[config.mk]
export PLATFORM = asap7
export DESIGN_NAME = full_sub_core
export DESIGN_NICKNAME = d
export VERILOG_FILES = /design/src/rtl/full_sub_core.sv
export SDC_FILE = /design/constraint.sdc
export NUM_CORES = 1
export LEC_CHECK = 0
export ABC_AREA = 1
export BUFFER_PORTS_ARGS = -buffer_cell BUFx2_ASAP7_75t_R
export CORE_AREA = 1 1 5.1 5.3
export CORNER = TC
export DETAILED_ROUTE_END_ITERATION = 16
export DIE_AREA = 0 0 6.1 6.3
export SLEW_MARGIN = 5
export SYNTH_ARGS = -nofsm -noshare
export SYNTH_HDL_FRONTEND = slang
export SYNTH_SLANG_ARGS = --single-unit
[constraint.sdc]
# times in ps, capacitances in fF
create_clock -name clk -period 181 [get_ports clk]
set_input_delay 36.2 -clock clk [delete_from_list [all_inputs] [get_ports clk]]
set_output_delay 36.2 -clock clk [all_outputs]
set_load 2 [all_outputs]
[src/rtl/full_sub_core.sv]
`default_nettype none
// ============================================================================
//  Module   : full_sub_core
//  Purpose  : Registered full subtractor, difference = (a - b - cin) mod 2^W,
//             borrow = 1 when a < b + cin. One cycle latency, valid-qualified.
//             Optional macro FULL_SUB_OVERFLOW_EN adds a registered signed
//             overflow flag.
//  Revision : 1.0 - initial release
// ============================================================================
module full_sub_core #(
    parameter int WIDTH = 1
) (
    input  logic             clk,
    input  logic             rst_n,
    input  logic             in_valid,
    input  logic [WIDTH-1:0] a,
    input  logic [WIDTH-1:0] b,
    input  logic             cin,
    output logic             out_valid,
    output logic [WIDTH-1:0] difference,
    output logic             borrow
`ifdef FULL_SUB_OVERFLOW_EN
    ,
    output logic             overflow
`endif
);

    // Borrow chain: br[0] is the incoming borrow, br[WIDTH] the outgoing one.
    logic [WIDTH:0]   w_br;
    logic [WIDTH-1:0] difference_d;
    logic             borrow_d;

    logic             out_valid_q;
    logic [WIDTH-1:0] difference_q;
    logic             borrow_q;

    assign w_br[0] = cin;

    // Ripple chain of 1-bit full-subtractor cells.
    genvar i;
    generate
        for (i = 0; i < WIDTH; i = i + 1) begin : g_cell
            assign difference_d[i] = a[i] ^ b[i] ^ w_br[i];
            assign w_br[i+1]       = (~a[i] & b[i]) | (~(a[i] ^ b[i]) & w_br[i]);
        end
    endgenerate

    assign borrow_d = w_br[WIDTH];

    // Valid strobe follows in_valid by one cycle; cleared by reset.
    always_ff @(posedge clk or negedge rst_n) begin
        if (!rst_n) begin
            out_valid_q <= 1'b0;
        end else begin
            out_valid_q <= in_valid;
        end
    end

    // Result registers capture only on a valid input and hold otherwise.
    always_ff @(posedge clk or negedge rst_n) begin
        if (!rst_n) begin
            difference_q <= '0;
            borrow_q     <= 1'b0;
        end else if (in_valid) begin
            difference_q <= difference_d;
            borrow_q     <= borrow_d;
        end
    end

    assign out_valid  = out_valid_q;
    assign difference = difference_q;
    assign borrow     = borrow_q;

`ifdef FULL_SUB_OVERFLOW_EN
    logic overflow_d;
    logic overflow_q;

    // Signed overflow: operands differ in sign and the result sign differs
    // from the minuend's sign.
    assign overflow_d = (a[WIDTH-1] != b[WIDTH-1]) &
                        (difference_d[WIDTH-1] != a[WIDTH-1]);

    // Overflow flag shares the result register enable.
    always_ff @(posedge clk or negedge rst_n) begin
        if (!rst_n) begin
            overflow_q <= 1'b0;
        end else if (in_valid) begin
            overflow_q <= overflow_d;
        end
    end

    assign overflow = overflow_q;
`endif

endmodule
`default_nettype wire

* After elaboration in Yosys (flattened, before gate mapping)
Index checks and enable logic that the tools add are counted.
Storage, ports and cells: flip-flop bits (word level) 3, input bits 6, output and inout bits 3, logic and storage cells 10
Cells by class: bitwise gates (word level) 7
Operator list (number):
- $and A1 B1 Y1 | 2
- $not A1 Y1 | 2
- $xor A1 B1 Y1 | 2
- $or A1 B1 Y1 | 1

* Logic depth before layout (Yosys ltp)
Gate-level depths: netlist of run 1.
depth after elaboration 4, gate-level depth with buffers 5, gate-level depth less buffers 5

* Least setup slack after synthesis of run 1
OpenSTA, ideal clock, no wires.
kind input -> register, from input a, to register difference_q, in the netlist difference, setup time 25.1 ps, arrival 113.2 ps, required time 155.9 ps, path slack 42.7 ps, stages on the path 4, path buffers 0, cell sequence INVx1 FAx1 NAND2x1 OAI21x1
On the way: word-level cells in the longest chain between the ends 2
Ends and longest elaborated chain:
- from (decl) | RTL line 16 | input logic [WIDTH-1:0] a,
- $xor A1 B1 Y1 (2 in a row) | RTL line 43 | assign difference_d[i] = a[i] ^ b[i] ^ w_br[i];
- net difference_d | RTL line 30 | logic [WIDTH-1:0] difference_d;
- to (signal assigned) | RTL line 65 | difference_q <= difference_d;
- to (decl) | RTL line 34 | logic [WIDTH-1:0] difference_q;
The timed path passes the listed nets, and every way through them passes these cells. A chain may end at the register's enable or synchronous reset.

* Worst setup path after layout of run 1
from register borrow_q, in the netlist borrow, to output borrow
RTL lines:
- from (decl) | RTL line 35 | logic borrow_q;
- from (signal assigned) | RTL line 66 | borrow_q <= borrow_d;
- to (decl) | RTL line 21 | output logic borrow
No word-level cell between the ends.

==> results.ini, run 1 <==
[clock_network]
clockBufferDepth = 2
cts.repair_timing.setup_buffer_count = 0
tritoncts_clock_tree = done
cts-resized-gates = 0
cts_made_buffers = 3
cts.sink_count = 3
clkTransAtPathRegs_ps = 9
worst_skew_pair.late_latency_ps = 34
cts_htree_levels = 1
clk_root_buffer_cell = BUFx2_ASAP7_75t_R

[setup_path]
cp.required_ps = 145
worstSetupEndpoint = borrow
setup.worst_path.start = borrow$_DFFE_PN0P_
timing.reg2reg.setup_slack_ps = 67
cp-start-kind = register
critPathKind = reg -> out
crit-reg2reg-launch = borrow$_DFFE_PN0P_
timing.critical_path.fanout_max = 2
r2r_end = borrow$_DFFE_PN0P_
crit_arrival_ps = 133
cp-end-kind = primary output
timing.reg2reg.worst_path_depth = 3

[cells_and_area]
regArea_sq_um = 1.14
layout.nets = 39
final_cell_area_sq_um = 4.20
flow.area_growth_from_synthesis_pct = 83.4
drive_gt1_share_pct = 54.8
n_fill_cell = 84
final_cell_count_no_fill = 61
multi_input_area_sq_um = 0.787
num_antenna_cells = 0

[grt]
grtUsageTotal_pct = 1.62
grt_first_pass_wirelength_microns = 62
grt_max_degree = 6
overflow = 0
vias_in_the_first_global_route = 166

[floorplan]
chipHeight_microns = 6.30
num_rows = 15
initial_utilization_pct = 14.0
die_outline_area_sq_um = 38.4
die_w_microns = 6.10
io-pin-count = 9
floorplan.core_area_sq_um = 16.4

[synthesis]
synth-seq-cells = 3
synth-xor-area-share_pct = 0
yosys_warnings = 1
synth-compound-area-share_pct = 5.10
syn_area_sq_um = 2.29
synth_simple_gate_area_share_pct = 20.4
netlist.top_cell.by_area = DFFASRHQNx1_ASAP7_75t_R
ys_seq_area_share_pct = 49.7
synth_comb_area_leader = simple AND/OR/NAND/NOR gates
yosys.cell_types.count = 8
synthesis.area_per_instance_sq_um = 0.143
adder_cell_area_share_of_the_yosys_netlist_pct = 8.92
main_area_contributors_after_synthesis = DFFASRHQNx1_ASAP7_75t_R, NAND2x2_ASAP7_75t_R, FAx1_ASAP7_75t_R
synthCells = 16
synth_top_area_share_pct = 49.7

[place]
routabilityCongestion = 0.475
detailed_place_hpwl_microns = 33.2
dpl_cell_area_sq_um = 3.83
port_buffers = 8
placedCellCount = 56

[routing]
post-route-drc-count = 0
via_per_inst = 2.67
first_iter_violations = 0
detailedRoute.firstPassIterationCount = 1
drt_wl_total_microns = 36
routed_wire_per_std_cell_microns = 0.590
routed-via-count = 163
post_detailed_route_count_of_antenna_violating_nets = 0

[timing]
final.min_clock_period_ps = 169
timing.clock.skew_ps = 0
finalHoldViolations = 0
setup_repair_after_global_routing_missed_its_margin = no
report.final.slew_viol_count = 0
worst_slew_margin_rel_pct = 86.7
timing.final.crit_share_pct = 93.6
setup_viol = 0
worst-slew-pin-transition_ps = 42.6
achievable-frequency_mhz = 5900
final.hold.worst_slack_ps = 8.39
total_neg_setup_slack_ps = 0

[power_and_ir_drop]
static-leakage-power_uw = 0.00215
maximum_vdd_ir_drop_uv = 2390
powerDensity_mw_per_mm2 = 15700
total_power_uw = 65.8

[status]
run_status = finished, final reports clean

[min_path]
min-delay-path-class = in -> async

[run]
cap_violations = 0

through the flow:
step,utilization [%],worst slack [ps]
after floorplan,-,42.7
after global placement,23.4,20.7
after detailed placement,23.4,21.5
after CTS,25.6,10.5
after global routing,25.6,7.73
final,25.6,11.6
logic make-up after synthesis:
group	count (synthesis)
other cells	1
flops	3
buf+inv	6
fa+ha+maj	1
simple gates	4
compound gates	1
placed cells by master, fill, tap and decap left out:
cell type / n
NAND2x1_ASAP7_75t_R: 2
DFFASRHQNx1_ASAP7_75t_R: 3
NAND2x2_ASAP7_75t_R: 2
OAI21x1_ASAP7_75t_R: 1
INVx3_ASAP7_75t_R: 2
BUFx2_ASAP7_75t_R: 13
FAx1_ASAP7_75t_R: 1
TIEHIx1_ASAP7_75t_R: 3
INVx1_ASAP7_75t_R: 4
area by class of cell:
type                       count  share of cell area, %
timing repair buffer           9                   15.6
tie                            3                   3.13
clock buffer                   4                   6.94
sequential                     3                   27.1
tap                           30                   20.8
inverter                       6                   7.64
multi-input combinational      6                   18.8
synthesized netlist by cell type (all sizes together):
cell type and count:
INV 6, NAND2 4, DFFASRHQN 3, FA 1, OAI21 1, TIEHI 1
flip-flops by register name (all words and copies together) (netlist names):
name,count
difference,1
borrow,1
out_valid,1
how the worst min path moves through the flow:
stage | end | slack [ps] | cells after the start
2_1_floorplan | borrow$_DFFE_PN0P_ | 15 | 0
3_3_place_gp | borrow$_DFFE_PN0P_ | 30 | 1
3_5_place_dp | borrow$_DFFE_PN0P_ | 30 | 1
4_1_cts | borrow$_DFFE_PN0P_ | 9 | 2
5_1_grt | borrow$_DFFE_PN0P_ | 8 | 2
6_report | borrow$_DFFE_PN0P_ | 8 | 2
power breakdown:
group	switching [uW]	internal [uW]
combinational	7.84	6.38
sequential	1.34	18.2
clock	10.0	22.0
what timing repair did:
item | in CTS | in global routing
hold buffers | 1 | 0
endpoints found under the setup margin | 0 | 0
endpoints found under the hold margin | 3 | 0
critical path, cell delays in order, from the launching register on:
cell	delay, ps
DFFASRHQNx1_ASAP7_75t_R	62
INVx3_ASAP7_75t_R	14
BUFx2_ASAP7_75t_R	23
layer usage:
| metal | up-vias | global-route usage (%) | routed length [microns] |
|---|---|---|---|
| M1 | 66 | - | - |
| M2 | 75 | 2.47 | 10 |
| M3 | 15 | 1.55 | 12 |
| M4 | 7 | 2.64 | 11 |
| M5 | 0 | 1.96 | 2 |
| M6 | 0 | 0 | 0 |
| M7 | - | 0 | 0 |
Power figures use the tool's default switching activity.
==> run 2: changes to the inputs <==
ABC_AREA = unset   (was 1)
CELL_PAD_IN_SITES_DETAIL_PLACEMENT = 0   (was unset)
CELL_PAD_IN_SITES_GLOBAL_PLACEMENT = 1   (was unset)
PLACE_DENSITY = 0.5   (was unset)
==> results.ini, run 2 <==
[status]
run_status = finished, final reports clean

[power_and_ir_drop]
switching_power_uw = 18.1  ; -5.7%
power_switching_share_pct = 27.4  ; -1.8 points
static-leakage-power_uw = 0.00207  ; -3.6%
internal_power_uw = 48.0  ; +3.1%
p_comb_share_pct = 21.0  ; -0.6 points
powerDensity_mw_per_mm2 = 16700  ; +6.4%
maximum_vdd_ir_drop_uv = 2930  ; +23%
seq_power_share_pct = 30.9  ; +1.1 points
clockPowerShare_pct = 48.0  ; -0.6 points

[synthesis]
synth-seq-cells = 3  ; unchanged
synth_most_common_cell = DFFASRHQNx1_ASAP7_75t_R
synthCells = 14  ; -2
synth_simple_gate_area_share_pct = 8.51  ; -12 points
synth_top_area_share_pct = 55.3  ; +5.6 points
yosys_warnings = 1  ; unchanged
synth.cells.most_frequent = DFFASRHQNx1_ASAP7_75t_R, INVx1_ASAP7_75t_R, INVx3_ASAP7_75t_R, NAND2x1_ASAP7_75t_R, OA21x2_ASAP7_75t_R
synth-xor-area-share_pct = 0  ; unchanged
adder_cell_area_share_of_the_yosys_netlist_pct = 9.93  ; +1.0 points
ys_seq_area_share_pct = 55.3  ; +5.6 points
syn_area_sq_um = 2.06  ; -10%
synth-compound-area-share_pct = 9.93  ; +4.8 points
main_area_contributors_after_synthesis = DFFASRHQNx1_ASAP7_75t_R, FAx1_ASAP7_75t_R, OA21x2_ASAP7_75t_R
yosys.cell_types.count = 8  ; unchanged
postSynth.asyncResetShare_pct = 100  ; unchanged
synthesis.area_per_instance_sq_um = 0.147  ; +2.7%
synth_comb_area_leader = buffers and inverters
netlist.top_cell.by_area = DFFASRHQNx1_ASAP7_75t_R
postSynth.topFlopCell = DFFASRHQNx1_ASAP7_75t_R

[setup_path]
critPathKind = reg -> out
cp-start-kind = register
timing.critical_path.fanout_max = 2  ; unchanged
cp-end-kind = primary output
cp.required_ps = 145  ; about the same
crit_arrival_ps = 129  ; -4 ps

[grt]
grt_first_pass_wirelength_microns = 72  ; +16%
vias_in_the_first_global_route = 187  ; +13%
grt_max_degree = 6  ; unchanged
grtUsageTotal_pct = 1.65  ; +0.037 points
overflow = 0  ; unchanged

[clock_network]
clk_root_buffer_cell = BUFx2_ASAP7_75t_R
clkTransAtPathRegs_ps = 10  ; about the same
clockBufferDepth = 2  ; unchanged
cts_htree_levels = 1  ; unchanged
cts_made_buffers = 3  ; unchanged
worst_skew_pair.late_latency_ps = 33  ; about the same
tritoncts_clock_tree = done
cts-resized-gates = 0  ; unchanged
cts.sink_count = 3  ; unchanged

[floorplan]
initial_utilization_pct = 12.5  ; -1.4 points
chipHeight_microns = 6.30  ; unchanged
die_w_microns = 6.10  ; unchanged
io-pin-count = 9  ; unchanged
floorplan.core_area_sq_um = 16.4  ; unchanged
die_outline_area_sq_um = 38.4  ; unchanged
num_rows = 15  ; unchanged

[min_path]
min-delay-path-class = in -> async

[place]
placedCellCount = 54  ; -3.6%
port_buffers = 8  ; unchanged
routabilityCongestion = 0.460  ; -3.0%
detailed_place_hpwl_microns = 35.4  ; +6.6%

[timing]
timing.final.crit_share_pct = 91.4  ; -2.2 points
report.final.slew_viol_count = 0  ; unchanged
setup_repair_after_global_routing_missed_its_margin = no
final.min_clock_period_ps = 165  ; -3.95 ps
setup_viol = 0  ; unchanged
achievable-frequency_mhz = 6040  ; +2.4%
total_neg_setup_slack_ps = 0  ; unchanged
timing.clock.skew_ps = 0  ; unchanged
worst_slew_margin_rel_pct = 84.7  ; -1.9 points
worst-slew-pin-transition_ps = 48.8  ; +6.18 ps
final.hold.worst_slack_ps = 8.31  ; -0.0813 ps
finalHoldViolations = 0  ; unchanged

[cells_and_area]
n_fill_cell = 82  ; -2.4%
layout.nets = 37  ; -5.1%
flow.area_growth_from_synthesis_pct = 92.9
commonest_non_fill_non_tap_cell_in_the_layout = BUFx2_ASAP7_75t_R
final_cell_count_no_fill = 59  ; -3.3%
drive_gt1_share_pct = 62.1  ; +7.2 points
final_cell_mix = BUFx2_ASAP7_75t_R, DFFASRHQNx1_ASAP7_75t_R, TIEHIx1_ASAP7_75t_R
num_antenna_cells = 0  ; unchanged

[routing]
post_detailed_route_count_of_antenna_violating_nets = 0  ; unchanged
drt_wl_total_microns = 38  ; +5.6%
m3_wirelength_microns = 15  ; +25%
routed-via-count = 147  ; -9.8%
m4RoutedLength_microns = 7  ; -36%
via_per_inst = 2.49  ; -6.8%
first_iter_violations = 4  ; +4
m2Wirelength_microns = 13  ; +30%
post-route-drc-count = 0  ; unchanged
detailedRoute.firstPassIterationCount = 2  ; +1
maxUsedRoutingLayer = M5
routed_wire_per_std_cell_microns = 0.644  ; +9.1%

[run]
cap_violations = 0  ; unchanged

-- run 2: cell count changes after synthesis, sizes merged --
cell	delta
INV	-1
NAND2	-2
OAI21	-1
OA21	+2
-- run 2: cell families after synthesis --
logic type      Yosys count
fa+ha+maj                 1
compound gates            2
flops                     3
other cells               1
buf+inv                   5
simple gates              2
-- run 2: path summary, 6_finish.rpt --
path,startpoint,endpoint,slack (ps),cells after the start
worst min register to register,difference$_DFFE_PN0P_,difference$_DFFE_PN0P_,75,2
max in group asynchronous,rst_n,borrow$_DFFE_PN0P_,158,2
min in group clk,in_valid,out_valid$_DFF_PN0_,11,1
worst max-delay path,borrow$_DFFE_PN0P_,borrow,16,2
worst max register to register,borrow$_DFFE_PN0P_,borrow$_DFFE_PN0P_,69,2
worst min-delay path,rst_n,difference$_DFFE_PN0P_,8,2
-- run 2: cell type report --
class | instances | area [sq um] | area share, %
Sequential cell | 3 | 1.14 | 28.7
Multi-Input combinational cell | 5 | 0.583 | 14.7
Inverter | 5 | 0.292 | 7.35
Tap cell | 30 | 0.875 | 22.1
Timing Repair Buffer | 9 | 0.656 | 16.5
Clock buffer | 4 | 0.292 | 7.35
Tie cell | 3 | 0.131 | 3.31
-- run 2: per-layer routing --
metal | track usage [%] | vias to the layer above
M1 | - | 62
M2 | 2.56 | 72
M3 | 2.44 | 11
M4 | 1.83 | 2
M5 | 1.63 | 0
M6 | 0 | 0
M7 | 0 | -
-- run 2: per-stage QoR --
step / setup slack (ps) / cell area [sq um] / total power (uW) / util [%]
after floorplan: 24.1 / 2.14 / 28.7 / -
after CTS: 14.2 / 3.97 / 66.8 / 24.2
final: 15.5 / 3.97 / 66.1 / 24.2
after global placement: 4.12 / 3.60 / 34.4 / 22.0
after detailed placement: 2.65 / 3.60 / 34.5 / 22.0
after global routing: 11.1 / 3.97 / 68.4 / 24.2
-- run 2: worst max-delay path, cell delays in order (launching register included) --
cell,delay [ps]
DFFASRHQNx1_ASAP7_75t_R,63
INVx3_ASAP7_75t_R,11
BUFx2_ASAP7_75t_R,21
-- run 2: power groups by stage --
stage | combinational, uW | sequential [uW] | clock (uW)
finish | 13.9 | 20.5 | 31.8
global route | 14.9 | 20.6 | 32.9
CTS | 14.2 | 20.5 | 32.1
detailed placement | 13.8 | 20.8 | 0
global placement | 13.7 | 20.7 | 0
floorplan | 8.10 | 20.6 | 0
-- run 2: what timing repair did --
item | 4_1_cts | 5_1_grt
setup buffers | 0 | 0
hold endpoints to repair | 3 | 0
hold buffers | 1 | 0
==> run 3: changes to the inputs <==
PLACE_DENSITY = 0.45   (was 0.5)
==> results.ini, run 3 (same netlist as run 2, synthesis figures left out) <==
[status]
run_status = finished, final reports clean

[cells_and_area]
drive_gt1_share_pct = 62.1  ; unchanged
num_antenna_cells = 0  ; unchanged
final_cell_mix = BUFx2_ASAP7_75t_R, DFFASRHQNx1_ASAP7_75t_R, TIEHIx1_ASAP7_75t_R
layout.nets = 37  ; unchanged
n_fill_cell = 90  ; +9.8%
final_cell_count_no_fill = 59  ; unchanged
commonest_non_fill_non_tap_cell_in_the_layout = BUFx2_ASAP7_75t_R
flow.area_growth_from_synthesis_pct = 92.9  ; unchanged

[power_and_ir_drop]
powerDensity_mw_per_mm2 = 16700  ; about the same
switching_power_uw = 18.0  ; -0.37%
maximum_vdd_ir_drop_uv = 3020  ; +3.1%
static-leakage-power_uw = 0.00207  ; unchanged
p_comb_share_pct = 21.1  ; about the same
clockPowerShare_pct = 48.0  ; about the same
power_switching_share_pct = 27.3  ; -0.075 points
seq_power_share_pct = 30.9  ; about the same
internal_power_uw = 48.0  ; about the same

[routing]
detailedRoute.firstPassIterationCount = 2  ; unchanged
drt_wl_total_microns = 37  ; -2.6%
maxUsedRoutingLayer = M5
m3_wirelength_microns = 13  ; -13%
first_iter_violations = 4  ; unchanged
post_detailed_route_count_of_antenna_violating_nets = 0  ; unchanged
m4RoutedLength_microns = 6  ; -14%
m2Wirelength_microns = 14  ; +7.7%
routed_wire_per_std_cell_microns = 0.627  ; -2.6%
via_per_inst = 2.41  ; -3.4%
routed-via-count = 142  ; -3.4%
post-route-drc-count = 0  ; unchanged

[timing]
worst_slew_margin_rel_pct = 84.6  ; -0.16 points
finalWorstSetupSlack_ps = 16.7  ; +1.13 ps
timing.clock.skew_ps = 0  ; unchanged
total_neg_setup_slack_ps = 0  ; unchanged
worst-slew-pin-transition_ps = 49.4  ; +0.518 ps
finalHoldViolations = 0  ; unchanged
achievable-frequency_mhz = 6090  ; +0.69%
final.min_clock_period_ps = 164  ; -1.13 ps
setup_viol = 0  ; unchanged
timing.final.crit_share_pct = 90.8  ; -0.62 points
setup_repair_after_global_routing_missed_its_margin = no
report.final.slew_viol_count = 0  ; unchanged

[clock_network]
tritoncts_clock_tree = done
clk_root_buffer_cell = BUFx2_ASAP7_75t_R
clkTransAtPathRegs_ps = 9  ; about the same
cts_htree_levels = 1  ; unchanged
cts.sink_count = 3  ; unchanged
cts_made_buffers = 3  ; unchanged
worst_skew_pair.late_latency_ps = 33  ; about the same
clockBufferDepth = 2  ; unchanged

[floorplan]
die_outline_area_sq_um = 38.4  ; unchanged
floorplan.core_area_sq_um = 16.4  ; unchanged
die_w_microns = 6.10  ; unchanged
initial_utilization_pct = 12.5  ; unchanged
io-pin-count = 9  ; unchanged
chipHeight_microns = 6.30  ; unchanged
num_rows = 15  ; unchanged

[setup_path]
critPathKind = reg -> out
crit_arrival_ps = 128  ; about the same
timing.critical_path.fanout_max = 2  ; unchanged
cp.required_ps = 145  ; about the same
timing.reg2reg.setup_slack_ps = 70  ; about the same
cp-end-kind = primary output
cp-start-kind = register

[place]
detailed_place_hpwl_microns = 33.9  ; -4.2%
routabilityCongestion = 0.460  ; about the same
placedCellCount = 54  ; unchanged
dp_worst_setup_slack_ps = 2.48  ; -0.162 ps
port_buffers = 8  ; unchanged

[grt]
grt_first_pass_wirelength_microns = 68  ; -5.6%
grtUsageTotal_pct = 1.54  ; -0.11 points
vias_in_the_first_global_route = 179  ; -4.3%
overflow = 0  ; unchanged
grt_max_degree = 6  ; unchanged

[min_path]
min-delay-path-class = in -> async

[run]
cap_violations = 0  ; unchanged

run 3: cell counts in the layout (fill, tap and decap cells not counted):
No cell type changed its count.
run 3: through the flow:
stage / hold slack, ps / instance area (sq um) / utilization [%] / total power, uW
2_1_floorplan: 15.0 / 2.14 / - / 28.7
3_3_place_gp: 29.9 / 3.60 / 22.0 / 34.4
3_5_place_dp: 30.2 / 3.60 / 22.0 / 34.5
4_1_cts: 9.07 / 3.97 / 24.2 / 66.7
5_1_grt: 8.69 / 3.97 / 24.2 / 68.4
6_report: 8.75 / 3.97 / 24.2 / 66.1
run 3: per-layer routing:
layer,track usage [%],vias to the layer above
M1,-,62
M2,2.88,67
M3,2.20,11
M4,1.49,2
M5,1.31,0
M6,0,0
M7,0,-
run 3: power groups by stage:
stage	Sequential, uW	Clock (uW)	Combinational, uW
floorplan	20.6	0	8.10
global placement	20.7	0	13.7
CTS	20.4	32.1	14.2
finish	20.4	31.7	13.9
global route	20.5	33.0	15.0
detailed placement	20.7	0	13.8
run 3: final cells by class:
class	count	area, sq um	share of cell area (%)
inverter	5	0.292	7.35
sequential	3	1.14	28.7
clock buffer	4	0.292	7.35
tie	3	0.131	3.31
multi-input combinational	5	0.583	14.7
tap	30	0.875	22.1
timing repair buffer	9	0.656	16.5
run 3: critical path, stage by stage (launching register included):
cell	delay [ps]
DFFASRHQNx1_ASAP7_75t_R	62
INVx3_ASAP7_75t_R	11
BUFx2_ASAP7_75t_R	21
run 3: timing repair:
action,4_1_cts,5_1_grt
hold endpoints to repair,3,0
setup buffers,0,0
hold buffers,1,0
resized for setup,0,0
setup endpoints to repair,0,0
run 3: final timing paths:
path                            cells past startpoint                     end          startpoint
max in group asynchronous                           2     out_valid$_DFF_PN0_               rst_n
worst max register to register                      2      borrow$_DFFE_PN0P_  borrow$_DFFE_PN0P_
min in group clk                                    1     out_valid$_DFF_PN0_            in_valid
worst min-delay path                                2  difference$_DFFE_PN0P_               rst_n
worst min register to register                      2      borrow$_DFFE_PN0P_  borrow$_DFFE_PN0P_
worst max-delay path                                2                  borrow  borrow$_DFFE_PN0P_
